<file path="config.mk">
export PLATFORM = asap7
export DESIGN_NAME = riscv_trap_ctrl
export DESIGN_NICKNAME = d
export VERILOG_FILES = /design/src/rtl/riscv_csr_pkg.sv /design/src/rtl/riscv_irq_prio.sv /design/src/rtl/riscv_trap_ctrl.sv
export SDC_FILE = /design/constraint.sdc
export NUM_CORES = 1
export LEC_CHECK = 0
export BUFFER_PORTS_ARGS = -buffer_cell BUFx2_ASAP7_75t_R
export CAP_MARGIN = 0
export CELL_PAD_IN_SITES_DETAIL_PLACEMENT = 2
export CELL_PAD_IN_SITES_GLOBAL_PLACEMENT = 2
export CORE_MARGIN = 1
export CORE_UTILIZATION = 29
export CORNER = BC
export DETAILED_ROUTE_END_ITERATION = 10
export PLACE_DENSITY_LB_ADDON = 0.12
export SYNTH_ARGS = -nofsm -noshare
export SYNTH_HDL_FRONTEND = slang
export SYNTH_SLANG_ARGS = --single-unit
</file>
<file path="constraint.sdc">
# times in ps, capacitances in fF
create_clock -name clk_i -period 285 [get_ports clk_i]
set_input_delay 0 -clock clk_i [delete_from_list [all_inputs] [get_ports clk_i]]
set_output_delay 0 -clock clk_i [all_outputs]
set_load 1 [all_outputs]
</file>
<file path="src/rtl/riscv_csr_pkg.sv">
// Shared CSR-side constants and types for the single-level M-mode trap path.
// Interrupt line k reports cause IRQ_CAUSE_BASE+k with the interrupt bit set.
package riscv_csr_pkg;

  localparam int MXLEN = 32;

  localparam logic [MXLEN-1:0] CAUSE_ILLEGAL = 32'd2;
  localparam logic [MXLEN-1:0] CAUSE_BREAK   = 32'd3;
  localparam logic [MXLEN-1:0] CAUSE_ECALL_M = 32'd11;
  localparam int               IRQ_CAUSE_BASE = 16;
  localparam int               MCAUSE_INT_BIT = MXLEN - 1;
  localparam logic [1:0]       MTVEC_MODE_VEC = 2'b01;

  typedef enum logic [2:0] {
    TS_IDLE,
    TS_TRAP,
    TS_HANDLER,
    TS_RET,
    TS_LOCKUP
  } trap_state_e;

  function automatic logic [MXLEN-1:0] irq_cause(input logic [3:0] idx);
    logic [MXLEN-1:0] c;
    c = MXLEN'(IRQ_CAUSE_BASE) + MXLEN'(idx);
    c[MCAUSE_INT_BIT] = 1'b1;
    return c;
  endfunction

endpackage

</file>
<file path="src/rtl/riscv_irq_prio.sv">
// Combinational fixed-priority picker over enabled pending interrupt lines.
// The lowest-numbered eligible line wins.
module riscv_irq_prio #(
  parameter int IRQ_NUM = 16
) (
  input  logic [IRQ_NUM-1:0] pending_i,
  input  logic [IRQ_NUM-1:0] enable_i,
  output logic               valid_o,
  output logic [3:0]         index_o,
  output logic [IRQ_NUM-1:0] onehot_o
);

  logic [IRQ_NUM-1:0] eligible;

  assign eligible = pending_i & enable_i;

  // Scan from the top so the last hit, the lowest index, is what remains.
  always_comb begin
    valid_o  = 1'b0;
    index_o  = '0;
    onehot_o = '0;
    for (int k = IRQ_NUM - 1; k >= 0; k--) begin
      if (eligible[k]) begin
        valid_o     = 1'b1;
        index_o     = 4'(k);
        onehot_o    = '0;
        onehot_o[k] = 1'b1;
      end
    end
  end

endmodule

</file>
<file path="src/rtl/riscv_trap_ctrl.sv">
// Trap/interrupt controller for a single-level M-mode core: decides traps,
// feeds the CSR file's trap side and redirects fetch to the handler and back.
module riscv_trap_ctrl
  import riscv_csr_pkg::*;
#(
  parameter int IRQ_NUM = 16
) (
  input  logic               clk_i,
  input  logic               rstn_i,
  input  logic [IRQ_NUM-1:0] irq_i,
  input  logic               instr_valid_i,
  input  logic [MXLEN-1:0]   pc_i,
  input  logic               illegal_i,
  input  logic               ebreak_i,
  input  logic               ecall_i,
  input  logic               mret_i,
  input  logic [MXLEN-1:0]   mie_i,
  input  logic [MXLEN-1:0]   mtvec_i,
  input  logic [MXLEN-1:0]   mepc_i,
  output logic               flush_o,
  output logic               trap_o,
  output logic [MXLEN-1:0]   mcause_o,
  output logic [MXLEN-1:0]   trap_pc_o,
  output logic               redirect_o,
  output logic [MXLEN-1:0]   redirect_pc_o,
  output logic [IRQ_NUM-1:0] irq_ack_o,
  output logic               in_handler_o,
  output logic               lockup_o
);

  trap_state_e        state_q, state_d;
  logic [IRQ_NUM-1:0] pending_q, pending_d, irq_prev_q, ack_q, ack_d;
  logic [MXLEN-1:0]   cause_q, cause_d, tpc_q, tpc_d;
  logic               prio_valid;
  logic [3:0]         prio_idx;
  logic [IRQ_NUM-1:0] prio_onehot;
  logic               exc_valid, take_exc, take_irq, take;
  logic               handler_fault, handler_mret;
  logic [MXLEN-1:0]   vec_base, vec_off;
  logic               unused_mie;

  assign unused_mie = ^mie_i[IRQ_CAUSE_BASE-1:0];

  riscv_irq_prio #(.IRQ_NUM(IRQ_NUM)) u_prio (
    .pending_i (pending_q),
    .enable_i  (mie_i[IRQ_CAUSE_BASE +: IRQ_NUM]),
    .valid_o   (prio_valid),
    .index_o   (prio_idx),
    .onehot_o  (prio_onehot)
  );

  assign exc_valid     = instr_valid_i & (illegal_i | ebreak_i | ecall_i);
  assign take_exc      = (state_q == TS_IDLE) & instr_valid_i
                         & (illegal_i | ebreak_i | ecall_i | mret_i);
  assign take_irq      = (state_q == TS_IDLE) & instr_valid_i & prio_valid & ~take_exc;
  assign take          = take_exc | take_irq;
  assign handler_fault = (state_q == TS_HANDLER) & exc_valid;
  assign handler_mret  = (state_q == TS_HANDLER) & instr_valid_i & mret_i & ~exc_valid;

  // A new rising edge on a line being acknowledged survives the ack.
  assign pending_d = (pending_q & ~irq_ack_o) | (irq_i & ~irq_prev_q);

  always_comb begin
    cause_d = cause_q;
    tpc_d   = tpc_q;
    ack_d   = ack_q;
    if (take) begin
      tpc_d = pc_i;
      ack_d = '0;
      if (illegal_i)     cause_d = CAUSE_ILLEGAL;
      else if (ebreak_i) cause_d = CAUSE_BREAK;
      else if (ecall_i)  cause_d = CAUSE_ECALL_M;
      else if (mret_i)   cause_d = CAUSE_ILLEGAL;
      else begin
        cause_d = irq_cause(prio_idx);
        ack_d   = prio_onehot;
      end
    end
  end

  always_ff @(posedge clk_i) begin
    if (!rstn_i) begin
      pending_q  <= '0;
      irq_prev_q <= '0;
      ack_q      <= '0;
      cause_q    <= '0;
      tpc_q      <= '0;
    end else begin
      pending_q  <= pending_d;
      irq_prev_q <= irq_i;
      ack_q      <= ack_d;
      cause_q    <= cause_d;
      tpc_q      <= tpc_d;
    end
  end

  always_ff @(posedge clk_i) begin
    if (!rstn_i) state_q <= TS_IDLE;
    else         state_q <= state_d;
  end

  // A fault while the handler runs is a double fault and wins over MRET.
  always_comb begin
    state_d = state_q;
    case (state_q)
      TS_IDLE:    if (take) state_d = TS_TRAP;
      TS_TRAP:    state_d = TS_HANDLER;
      TS_HANDLER: begin
        if (handler_fault)     state_d = TS_LOCKUP;
        else if (handler_mret) state_d = TS_RET;
      end
      TS_RET:     state_d = TS_IDLE;
      TS_LOCKUP:  state_d = TS_LOCKUP;
      default:    state_d = TS_IDLE;
    endcase
  end

  assign vec_base = {mtvec_i[MXLEN-1:2], 2'b00};
  assign vec_off  = {cause_q[MXLEN-3:0], 2'b00};

  always_comb begin
    flush_o       = 1'b0;
    trap_o        = 1'b0;
    redirect_o    = 1'b0;
    redirect_pc_o = '0;
    irq_ack_o     = '0;
    in_handler_o  = 1'b0;
    lockup_o      = 1'b0;
    case (state_q)
      TS_IDLE: flush_o = take;
      TS_TRAP: begin
        trap_o        = 1'b1;
        redirect_o    = 1'b1;
        irq_ack_o     = ack_q;
        redirect_pc_o = vec_base;
        if ((mtvec_i[1:0] == MTVEC_MODE_VEC) && cause_q[MCAUSE_INT_BIT])
          redirect_pc_o = vec_base + vec_off;
      end
      TS_HANDLER: begin
        in_handler_o = 1'b1;
        flush_o      = handler_fault | handler_mret;
      end
      TS_RET: begin
        redirect_o    = 1'b1;
        redirect_pc_o = mepc_i;
      end
      TS_LOCKUP: begin
        lockup_o = 1'b1;
        flush_o  = instr_valid_i;
      end
      default: ;
    endcase
  end

  assign mcause_o  = cause_q;
  assign trap_pc_o = tpc_q;

endmodule

</file>
==> impl_metrics.yaml, run 1 <==
grt:
  grt_pass1_vias: 8021
  grt_pass1_wl_um: 4140
  track_usage: 0.0932
  grt_max_degree: 47
  grt-ovfl-total: 0
cells_and_area:
  nets: 1191
  antenna_cells: 0
  fillCellCount: 1859
  drive_gt1_frac: 0.625
  syn2layout_area_growth_pct: 41.9
  multi_input_area_um2: 46.0
  fin_util: 0.415
  final_cells: 1166
  register_area_um2: 25.7
status:
  status: "finished clean"
clock_network:
  cts_sinks: 88
  clk_pin_slew_ps: 25
  root_buffer: "BUFx4"
  htreeDepth: 3
  clk_latency_ps: 52
  numCtsBuffers: 9
  tritoncts: "done"
  clockBufferDepth: 2
run:
  cap_viol_max_count: 0
synthesis:
  avgSynthCellArea_um2: 0.122
  synth_area_um2: 79.7
  yosysTopAreaCell: "DFFHQNx1"
  netlist_instances: 655
  synth.area.top_cells: "DFFHQNx1 32%, OA211x2 8.9%, BUFx2 5.3%, OA21x2 5.3%, AND4x1 5.1%"
  yosysSeqAreaShare: 0.322
  synth_cell_type_count: 37
  yosysWarnings: 1
  synth-seq-cells: 88
  synth_top_area_frac: 0.322
power_and_ir_drop:
  p_leak_uw: 0.0709
  finalPower_uw: 1360
  power.share.switching: 0.332
  p_sw_uw: 452
  power_frac_comb: 0.345
  clkPwrFrac: 0.267
  power_frac_seq: 0.388
  internal_power_uw: 908
  vdd_ir_drop_max_mv: 4.79
  power_density_nw_per_um2: 12000
setup_path:
  rrSetupSlack_ps: 26
  r2r_start: "pending_q[6]$_SDFF_PN0_"
  reg2reg_depth: 9
  start_kind: "flop"
  worst-path-max-fanout: 7
  worst_ep_arrival_time_ps: 276
  crit_type: "flop to output port"
  cp-end-kind: "output port"
  critical_path_required_ps: 285
  r2r-end: "ack_q[3]$_SDFFE_PN0P_"
floorplan:
  die_y_um: 18.6
  fp-row-count: 61
  die_w_um: 18.6
  num_io_pins: 268
  die-area_um2: 345
  initial_core_util: 0.293
  core-area_um2: 272
sta:
  tns_ps: 0
  fmax_mhz: 3620
  drv_slew: 0
  slew_headroom: 0.564
  hold_viol_final: 0
  fin_crit_ps: 276
  fin_skew_ps: 5.36
  fin_crit_sh: 0.969
  fin_hold_ws_ps: 2.38
  setup_violations: 0
  tightestPinTransition_ps: 139
place:
  io_buffers: 225
  place.gp.congestion: 0.552
  dp.cells: 969
  dp_hpwl_um: 1910
detailed_routing:
  wl_per_cell_um: 2.32
  first_iter_violations: 136
  vias_per_cell: 6.60
  totalWireLength_um: 2710
  drtPass1Iterations: 4
  remaining_drc_errors: 0
  vias: 7690
  drtAntennaViolNets: 0
hold_path:
  hp-class: "input pin to flop"
  hold_depth: 5
  hold_end: "ack_q[11]$_SDFFE_PN0P_"
  hp-start: "mie_i[27]"
[area by class of cell]
class,instances,share of cell area
tap,122,0.0315
sequential,88,0.227
clock inverter,6,0.0142
clock buffer,10,0.0120
inverter,70,0.0276
multi-input combinational,430,0.407
tie,26,0.0101
timing repair buffer,414,0.270
[cell families (layout without fill, tap and decap cells)]
kind of cell    after synthesis  count (layout)  synth area share
simple gates                221             221             0.257
compound gates              178             179             0.256
buf+inv                     137             500             0.104
flops                        88              88             0.322
xor+xnor                     28              28            0.0564
fa+ha+maj                     2               2           0.00421
other cells                   1              26          0.000549
[cell usage after synthesis]
library cell	instances
OR2x2	38
AOI21x1	8
INVx1	70
BUFx6f	3
TIELOx1	1
BUFx3	6
OA21x2	41
NOR2x1	33
OA222x2	1
AO33x2	1
OR4x2	1
AO32x1	2
OR3x1	6
OR4x1	3
NAND2x1	15
AOI221x1	1
AO21x1	28
AO31x2	2
AO221x1	2
OR5x1	2
AND4x1	40
MAJx2	1
AND5x1	13
AND3x1	31
AO22x1	13
OA211x2	61
XNOR2x2	10
AO222x2	1
NAND3x1	1
AND2x2	38
DFFHQNx1	88
OA31x2	1
BUFx2	58
FAx1	1
OAI21x1	8
XOR2x2	18
AOI22x1	8
[sequential cells by signal (all words and copies together) (netlist names)]
| signal | cells |
|---|---|
| ack_q | 16 |
| irq_prev_q | 16 |
| mcause_o | 5 |
| pending_q | 16 |
| state_q | 3 |
| trap_pc_o | 32 |
[critical path, stage by stage, from the launching register on]
cell	delay, ps
DFFHQNx1	40
INVx2	10
AND2x4	15
FAx1	15
INVx1	12
MAJx2	24
AO21x2	25
AND4x1	26
XOR2x2	26
OA211x2	18
BUFx2	14
[routing by layer]
| layer | vias to the layer above | global-route usage | share of wire | routed length, µm |
|---|---|---|---|---|
| M5 | 0 | 0.0303 | 0.054 | 147 |
| M2 | 4106 | 0.191 | 0.38 | 1020 |
| M6 | 0 | 0 | 0 | 0 |
| M3 | 401 | 0.205 | 0.50 | 1360 |
| M1 | 3027 | - | - | - |
| M7 | - | 0 | 0 | 0 |
| M4 | 156 | 0.0258 | 0.065 | 176 |
[metrics by stage]
| stage | setup slack [ps] | instance area (µm²) |
|---|---|---|
| 4_1_cts | -0.365 | 112 |
| 5_1_grt | -0.0990 | 113 |
| 6_report | 8.80 | 113 |
| 2_1_floorplan | 66.7 | 80.8 |
| 3_5_place_dp | 38.6 | 96.5 |
| 3_3_place_gp | 38.7 | 96.5 |
[cell usage in the layout, fill, tap and decap left out, types with 9 or more instances in the layout]
| cell type | instances |
|---|---|
| AND2x2 | 37 |
| AND3x1 | 30 |
| AND4x1 | 40 |
| AND5x1 | 13 |
| AO21x1 | 27 |
| AO22x1 | 13 |
| BUFx2 | 399 |
| BUFx3 | 12 |
| BUFx4 | 9 |
| DFFHQNx1 | 88 |
| INVx1 | 66 |
| NAND2x1 | 15 |
| NOR2x1 | 33 |
| OA211x2 | 61 |
| OA21x2 | 41 |
| OR2x2 | 38 |
| TIELOx1 | 26 |
| XNOR2x2 | 10 |
| XOR2x2 | 18 |
[power groups by stage]
stage / logic, µW / registers, µW / clock network, µW
after floorplan: 295 / 544 / 0
after global placement: 407 / 545 / 0
after detailed placement: 411 / 545 / 0
after CTS: 466 / 527 / 371
after global routing: 493 / 530 / 384
final: 469 / 528 / 363
[worst max path at each step]
stage / cells past startpoint / startpoint / slack [ps] / end
finish: 10 / mcause_o[0]$_SDFFE_PN0P_ / 9 / redirect_pc_o[12]
global route: 10 / mcause_o[0]$_SDFFE_PN0P_ / -0.1 / redirect_pc_o[16]
CTS: 10 / mcause_o[0]$_SDFFE_PN0P_ / -0.4 / redirect_pc_o[16]
detailed placement: 10 / mcause_o[0]$_SDFFE_PN0P_ / 39 / redirect_pc_o[16]
global placement: 10 / mcause_o[0]$_SDFFE_PN0P_ / 39 / redirect_pc_o[16]
floorplan: 10 / mcause_o[0]$_SDFFE_PN0P_ / 67 / redirect_pc_o[30]
[timing repair]
action / 4_1_cts / 5_1_grt
setup endpoints to repair: 18 / 12
endpoints found under the hold margin: 86 / 0
gates resized for setup: 6 / 5
setup buffers: 1 / 4
hold buffers: 175 / 0
pin swaps: 1 / 7
cloned: 1 / 0
Note: power is estimated with default switching activity, not from simulation.
==> inputs of run 2 (changes only) <==
--- a/config.mk
+++ b/config.mk
@@ -16,4 +16,6 @@
 export PLACE_DENSITY_LB_ADDON = 0.12
 export SYNTH_ARGS = -nofsm -noshare
 export SYNTH_HDL_FRONTEND = slang
+export SYNTH_HIERARCHICAL = 1
+export SYNTH_MINIMUM_KEEP_SIZE = 0
 export SYNTH_SLANG_ARGS = --single-unit
==> impl_metrics.yaml, run 2 <==
detailed_routing:
  wl_m4_um: 190
  totalWireLength_um: 2700
  wl_m3_um: 1350
  drtAntennaViolNets: 0
  remaining_drc_errors: 0
  drtPass1Iterations: 3
  first_iter_violations: 176
  drt-m2-wl_um: 1030
  vias: 7651
  vias_per_cell: 6.49
  wl_per_cell_um: 2.29
sta:
  slew_headroom: 0.495
  fin_crit_sh: 0.973
  fin_crit_ps: 277
  layout_setup_ws_ps: 7.75
  fmax_mhz: 3610
  tightestPinTransition_ps: 162
  rsz0062_at_grt: "true"
  setup_violations: 0
  hold_viol_final: 0
  fin_skew_ps: 4.19
  drv_slew: 0
power_and_ir_drop:
  vdd_ir_drop_max_mv: 3.76
  p_sw_uw: 401
  power_frac_comb: 0.360
  p_leak_uw: 0.0705
  internal_power_uw: 850
  finalPower_uw: 1250
  power_density_nw_per_um2: 11100
  clkPwrFrac: 0.224
  power_frac_seq: 0.416
  power.share.switching: 0.321
synthesis:
  synth_area_um2: 80.4
  yosysTopAreaCell: "DFFHQNx1"
  synth_top_area_frac: 0.319
  synth_common_cells: "88 x DFFHQNx1, 72 x INVx1, 60 x OA211x2"
  synth_most_common_cell: "DFFHQNx1"
  async_reset_ff_frac: 0
  yosysSeqAreaShare: 0.319
  yosysWarnings: 33
  synth_flop_cell: "DFFHQNx1"
  synth-seq-cells: 88
  synth_cell_type_count: 42
  netlist_instances: 672
  synth.area.top_cells: "DFFHQNx1 32%, OA211x2 8.7%, OA21x2 5.7%, AND3x1 5.4%, BUFx2 5.2%"
  avgSynthCellArea_um2: 0.120
setup_path:
  worst_ep_arrival_time_ps: 277
  slowest_delay_ps: 40
  start_kind: "flop"
  worst-path-max-fanout: 5
  critPathSlowestCell: "DFFHQNx1"
  cpMostUsedCell: "BUFx3"
  critical_path_required_ps: 285
  crit_type: "flop to output port"
  cp-end-kind: "output port"
  path_cells: "INVx2 -> AND2x4 -> FAx1 -> BUFx3 -> MAJx2 -> OA211x2 -> OR4x1 -> XNOR2x2 -> AO22x1 -> BUFx3"
cells_and_area:
  nets: 1204
  antenna_cells: 0
  drive_gt1_frac: 0.611
  syn2layout_area_growth_pct: 39.9
  fillCellCount: 1853
  final_common_cell: "BUFx2"
  final_cell_mix: "392 x BUFx2, 87 x DFFHQNx1, 71 x INVx1"
  largest_register_ffs: 32
floorplan:
  fp-row-count: 61
  die_w_um: 18.6
  num_io_pins: 268
  initial_core_util: 0.294
  die-area_um2: 348
  die_y_um: 18.6
  core-area_um2: 273
clock_network:
  root_buffer: "BUFx4"
  tritoncts: "done"
  clockBufferDepth: 2
  clk_latency_ps: 50
  cts_sinks: 88
  clk_pin_slew_ps: 22
  numCtsBuffers: 9
  htreeDepth: 3
place:
  io_buffers: 225
  place_ws_ps: 22.0
  dp_hpwl_um: 1890
  place.gp.congestion: 0.533
grt:
  grt_pass1_vias: 7958
  grt_pass1_wl_um: 4090
  grt-ovfl-total: 0
  grt_max_degree: 57
  track_usage: 0.0912
status:
  status: "finished clean"
run:
  cap_viol_max_count: 0
hold_path:
  hp-class: "input pin to flop"
[run 2: changes by cell type in the layout (fill, tap and decap cells not counted), moves of 4 or more]
cell / change
AND4x1: -20
OA21x2: +4
BUFx2: -7
AND4x2: +7
AND3x1: +19
INVx3: +4
INVx1: +5
XOR2x2: -10
XOR2x1: +6
AOI211x1: +4
NAND2x1: +8
[run 2: worst max-delay path: cells and delay by family (launching register included)]
| kind | cells | cell delay (ps) |
|---|---|---|
| buffers and inverters | 3 | 46 |
| AOI/OAI and AO/OA | 2 | 43 |
| DFF | 1 | 40 |
| and+or+nand+nor | 2 | 40 |
| adders and majority gates | 2 | 38 |
| xor gates and xnor gates | 1 | 18 |
[run 2: layer usage]
layer  global-route usage  up-vias  share of wire
M4                 0.0250      131          0.070
M7                      0        -              0
M5                 0.0258        0          0.044
M2                  0.195     4073           0.38
M6                      0        0              0
M1                      -     3046              -
M3                  0.197      401           0.50
[run 2: power groups by stage]
stage	Clock (µW)	Combinational [µW]	Sequential (µW)
final	280	451	521
after floorplan	0	274	535
after detailed placement	0	387	538
after CTS	288	442	521
after global routing	297	474	522
after global placement	0	382	538
[run 2: what timing repair did]
item                                    4_1_cts  5_1_grt
hold buffers                                167        0
setup buffers                                 2        7
pin swaps                                     3        6
hold endpoints to repair                     86        0
gates cloned                                  0        1
gates resized for setup                       4        6
endpoints found under the setup margin       14       16
[run 2: worst paths after layout]
path	start	to	slack (ps)	cells after the start
worst max register to register	pending_q[6]$_SDFF_PN0_	ack_q[10]$_SDFFE_PN0P_	30	9
worst min-delay path	mie_i[21]	ack_q[5]$_SDFFE_PN0P_	3	5
worst min register to register	irq_prev_q[9]$_SDFF_PN0_	pending_q[9]$_SDFF_PN0_	36	1
worst max-delay path	mcause_o[0]$_SDFFE_PN0P_	redirect_pc_o[10]	8	10
[run 2: cell families after synthesis]
group,synth area share
buffers and inverters,0.104
adder cells (fa/ha/maj),0.00417
XOR/XNOR,0.0492
flip-flops,0.319
AO/OA/AOI/OAI,0.252
other,0.000544
AND/OR/NAND/NOR,0.270
[run 2: cell type report]
class	count	area, µm²	area share
clock inverter	5	0.700	0.00622
sequential	88	25.7	0.228
multi-input combinational	441	46.6	0.414
clock buffer	11	1.11	0.00985
inverter	79	3.60	0.0320
tap	122	3.56	0.0316
timing repair buffer	407	30.1	0.267
tie	26	1.14	0.0101
[run 2: metrics by stage]
stage	setup TNS (ps)	utilization	instance area, µm²	hold slack (ps)	std cells
finish	0	0.412	112	2.89	1179
global route	-3.02	0.412	112	1.19	1179
CTS	-1.66	0.408	112	0.242	1171
detailed placement	0	0.356	97.2	15.8	986
global placement	0	0.356	97.2	15.7	986
floorplan	0	-	81.5	3.63	697
==> inputs of run 3 (changes only) <==
--- a/config.mk
+++ b/config.mk
@@ -13,7 +13,7 @@
 export CORE_UTILIZATION = 29
 export CORNER = BC
 export DETAILED_ROUTE_END_ITERATION = 10
-export PLACE_DENSITY_LB_ADDON = 0.12
+export PLACE_DENSITY_LB_ADDON = 0.05
 export SYNTH_ARGS = -nofsm -noshare
 export SYNTH_HDL_FRONTEND = slang
 export SYNTH_HIERARCHICAL = 1
==> impl_metrics.yaml, run 3 (same netlist as run 2, synthesis figures left out) <==
cells_and_area:
  antenna_cells: 0
  largest_register_ffs: 32
  drive_gt1_frac: 0.613
  final_common_cell: "BUFx2"
  register_area_um2: 25.7
  final_cell_mix: "390 x BUFx2, 87 x DFFHQNx1, 69 x INVx1"
  syn2layout_area_growth_pct: 40.4
  final_cells: 1178
  nets: 1203
  multi_input_area_um2: 46.6
  fillCellCount: 1866
  fin_util: 0.413
sta:
  slew_headroom: 0.674
  fmax_mhz: 3620
  tightestPinTransition_ps: 104
  tns_ps: 0
  fin_crit_ps: 277
  setup_violations: 0
  drv_slew: 0
  hold_viol_final: 0
  fin_skew_ps: 6.05
  fin_crit_sh: 0.970
  rsz0062_at_grt: "true"
setup_path:
  path_cells: "INVx2 -> AND2x4 -> FAx1 -> OAI21x1 -> AO221x2 -> NAND2x1 -> XNOR2x2 -> OA211x2 -> BUFx2"
  critPathSlowestCell: "DFFHQNx1"
  start_kind: "flop"
  worst-path-buf-inv: 2
  path_delay_family: "compound AO/OA/AOI/OAI gates"
  cp-end-kind: "output port"
  worst_ep_arrival_time_ps: 277
  crit_type: "flop to output port"
  reg2reg_depth: 12
  r2r_start: "pending_q[0]$_SDFF_PN0_"
  critical_path_required_ps: 285
  r2r-end: "mcause_o[3]$_SDFFE_PN0P_"
  rrSetupSlack_ps: 32
  worst-path-max-fanout: 5
  slowest_delay_ps: 41
hold_path:
  hp-class: "input pin to flop"
  hold_depth: 2
  hp-start: "rstn_i"
  hold_end: "ack_q[12]$_SDFFE_PN0P_"
floorplan:
  core-area_um2: 273
  initial_core_util: 0.294
  die_y_um: 18.6
  die_w_um: 18.6
  die-area_um2: 348
  num_io_pins: 268
  fp-row-count: 61
power_and_ir_drop:
  p_leak_uw: 0.0710
  vdd_ir_drop_max_mv: 4.71
  power_density_nw_per_um2: 11600
place:
  dp.cells: 987
  dp_hpwl_um: 1890
  io_buffers: 225
  place.gp.congestion: 0.547
detailed_routing:
  first_iter_violations: 128
  vias_per_cell: 6.47
  totalWireLength_um: 2630
  wl_per_cell_um: 2.23
  drtPass1Iterations: 3
  vias: 7627
  drtAntennaViolNets: 0
  remaining_drc_errors: 0
grt:
  grt-ovfl-total: 0
  grt_max_degree: 41
  track_usage: 0.0897
  grt_pass1_wl_um: 4020
  grt_pass1_vias: 7942
status:
  status: "finished clean"
clock_network:
  root_buffer: "BUFx4"
  clk_pin_slew_ps: 22
  clockBufferDepth: 2
  htreeDepth: 3
  cts_sinks: 88
  numCtsBuffers: 9
  tritoncts: "done"
  clk_latency_ps: 52
run:
  cap_viol_max_count: 0
run 3: cell types whose count changed in the layout (fill, tap and decap cells not counted), moves of 2 or more:
cell   before  now
BUFx2     392  390
INVx3       4    2
INVx2       6    8
INVx1      71   69
run 3: how the worst max path moves through the flow:
stage / startpoint / endpoint / slack, ps / cells after the start
after floorplan: pending_q[4]$_SDFF_PN0_ / ack_q[10]$_SDFFE_PN0P_ / 47 / 10
after global placement: pending_q[4]$_SDFF_PN0_ / trap_pc_o[11]$_SDFFE_PN0P_ / 30 / 9
after detailed placement: pending_q[4]$_SDFF_PN0_ / trap_pc_o[11]$_SDFFE_PN0P_ / 27 / 9
after CTS: mcause_o[0]$_SDFFE_PN0P_ / redirect_pc_o[12] / 0.3 / 9
after global routing: mcause_o[0]$_SDFFE_PN0P_ / redirect_pc_o[12] / -4 / 9
final: mcause_o[0]$_SDFFE_PN0P_ / redirect_pc_o[12] / 8 / 9
run 3: metal layers:
| layer | wire (µm) | vias to the layer above | global-route usage |
|---|---|---|---|
| M1 | - | 3042 | - |
| M2 | 1020 | 4078 | 0.189 |
| M3 | 1280 | 353 | 0.189 |
| M4 | 175 | 154 | 0.0266 |
| M5 | 148 | 0 | 0.0322 |
| M6 | 0 | 0 | 0 |
| M7 | 0 | - | 0 |
run 3: timing repair:
item	in CTS	in global routing
cloned	1	0
hold buffers	165	1
resized for setup	8	7
setup endpoints to repair	15	12
setup buffers	2	6
hold endpoints to repair	86	1
pin swaps	5	9
run 3: stage by stage:
stage | setup WS (ps) | instance area [µm²] | hold slack [ps] | power (µW)
6_report | 8.44 | 113 | 0.594 | 1310
4_1_cts | 0.263 | 112 | 0.0574 | 1310
3_5_place_dp | 27.2 | 97.3 | 15.9 | 926
2_1_floorplan | 47.5 | 81.5 | 3.63 | 809
3_3_place_gp | 30.3 | 97.3 | 15.7 | 921
5_1_grt | -3.56 | 113 | 2.26 | 1360
run 3: where the power goes:
| group | internal, µW | switching [µW] | total [µW] |
|---|---|---|---|
| sequential | 507 | 13.5 | 521 |
| combinational | 239 | 209 | 448 |
| clock | 153 | 189 | 342 |
| total | 899 | 411 | 1310 |
run 3: area by class of cell:
| cell class | count | share of cell area |
|---|---|---|
| Clock buffer | 12 | 0.0141 |
| Clock inverter | 4 | 0.00607 |
| Inverter | 79 | 0.0322 |
| Multi-Input combinational cell | 441 | 0.413 |
| Sequential cell | 88 | 0.227 |
| Tap cell | 122 | 0.0315 |
| Tie cell | 26 | 0.0101 |
| Timing Repair Buffer | 406 | 0.266 |
run 3: worst register-to-register path: cells and delay by family (launching register included):
| family | cells | stage delay [ps] |
|---|---|---|
| flip-flops | 1 | 38 |
| AND/OR/NAND/NOR | 5 | 105 |
| AO/OA/AOI/OAI | 3 | 40 |
| buffers and inverters | 4 | 72 |
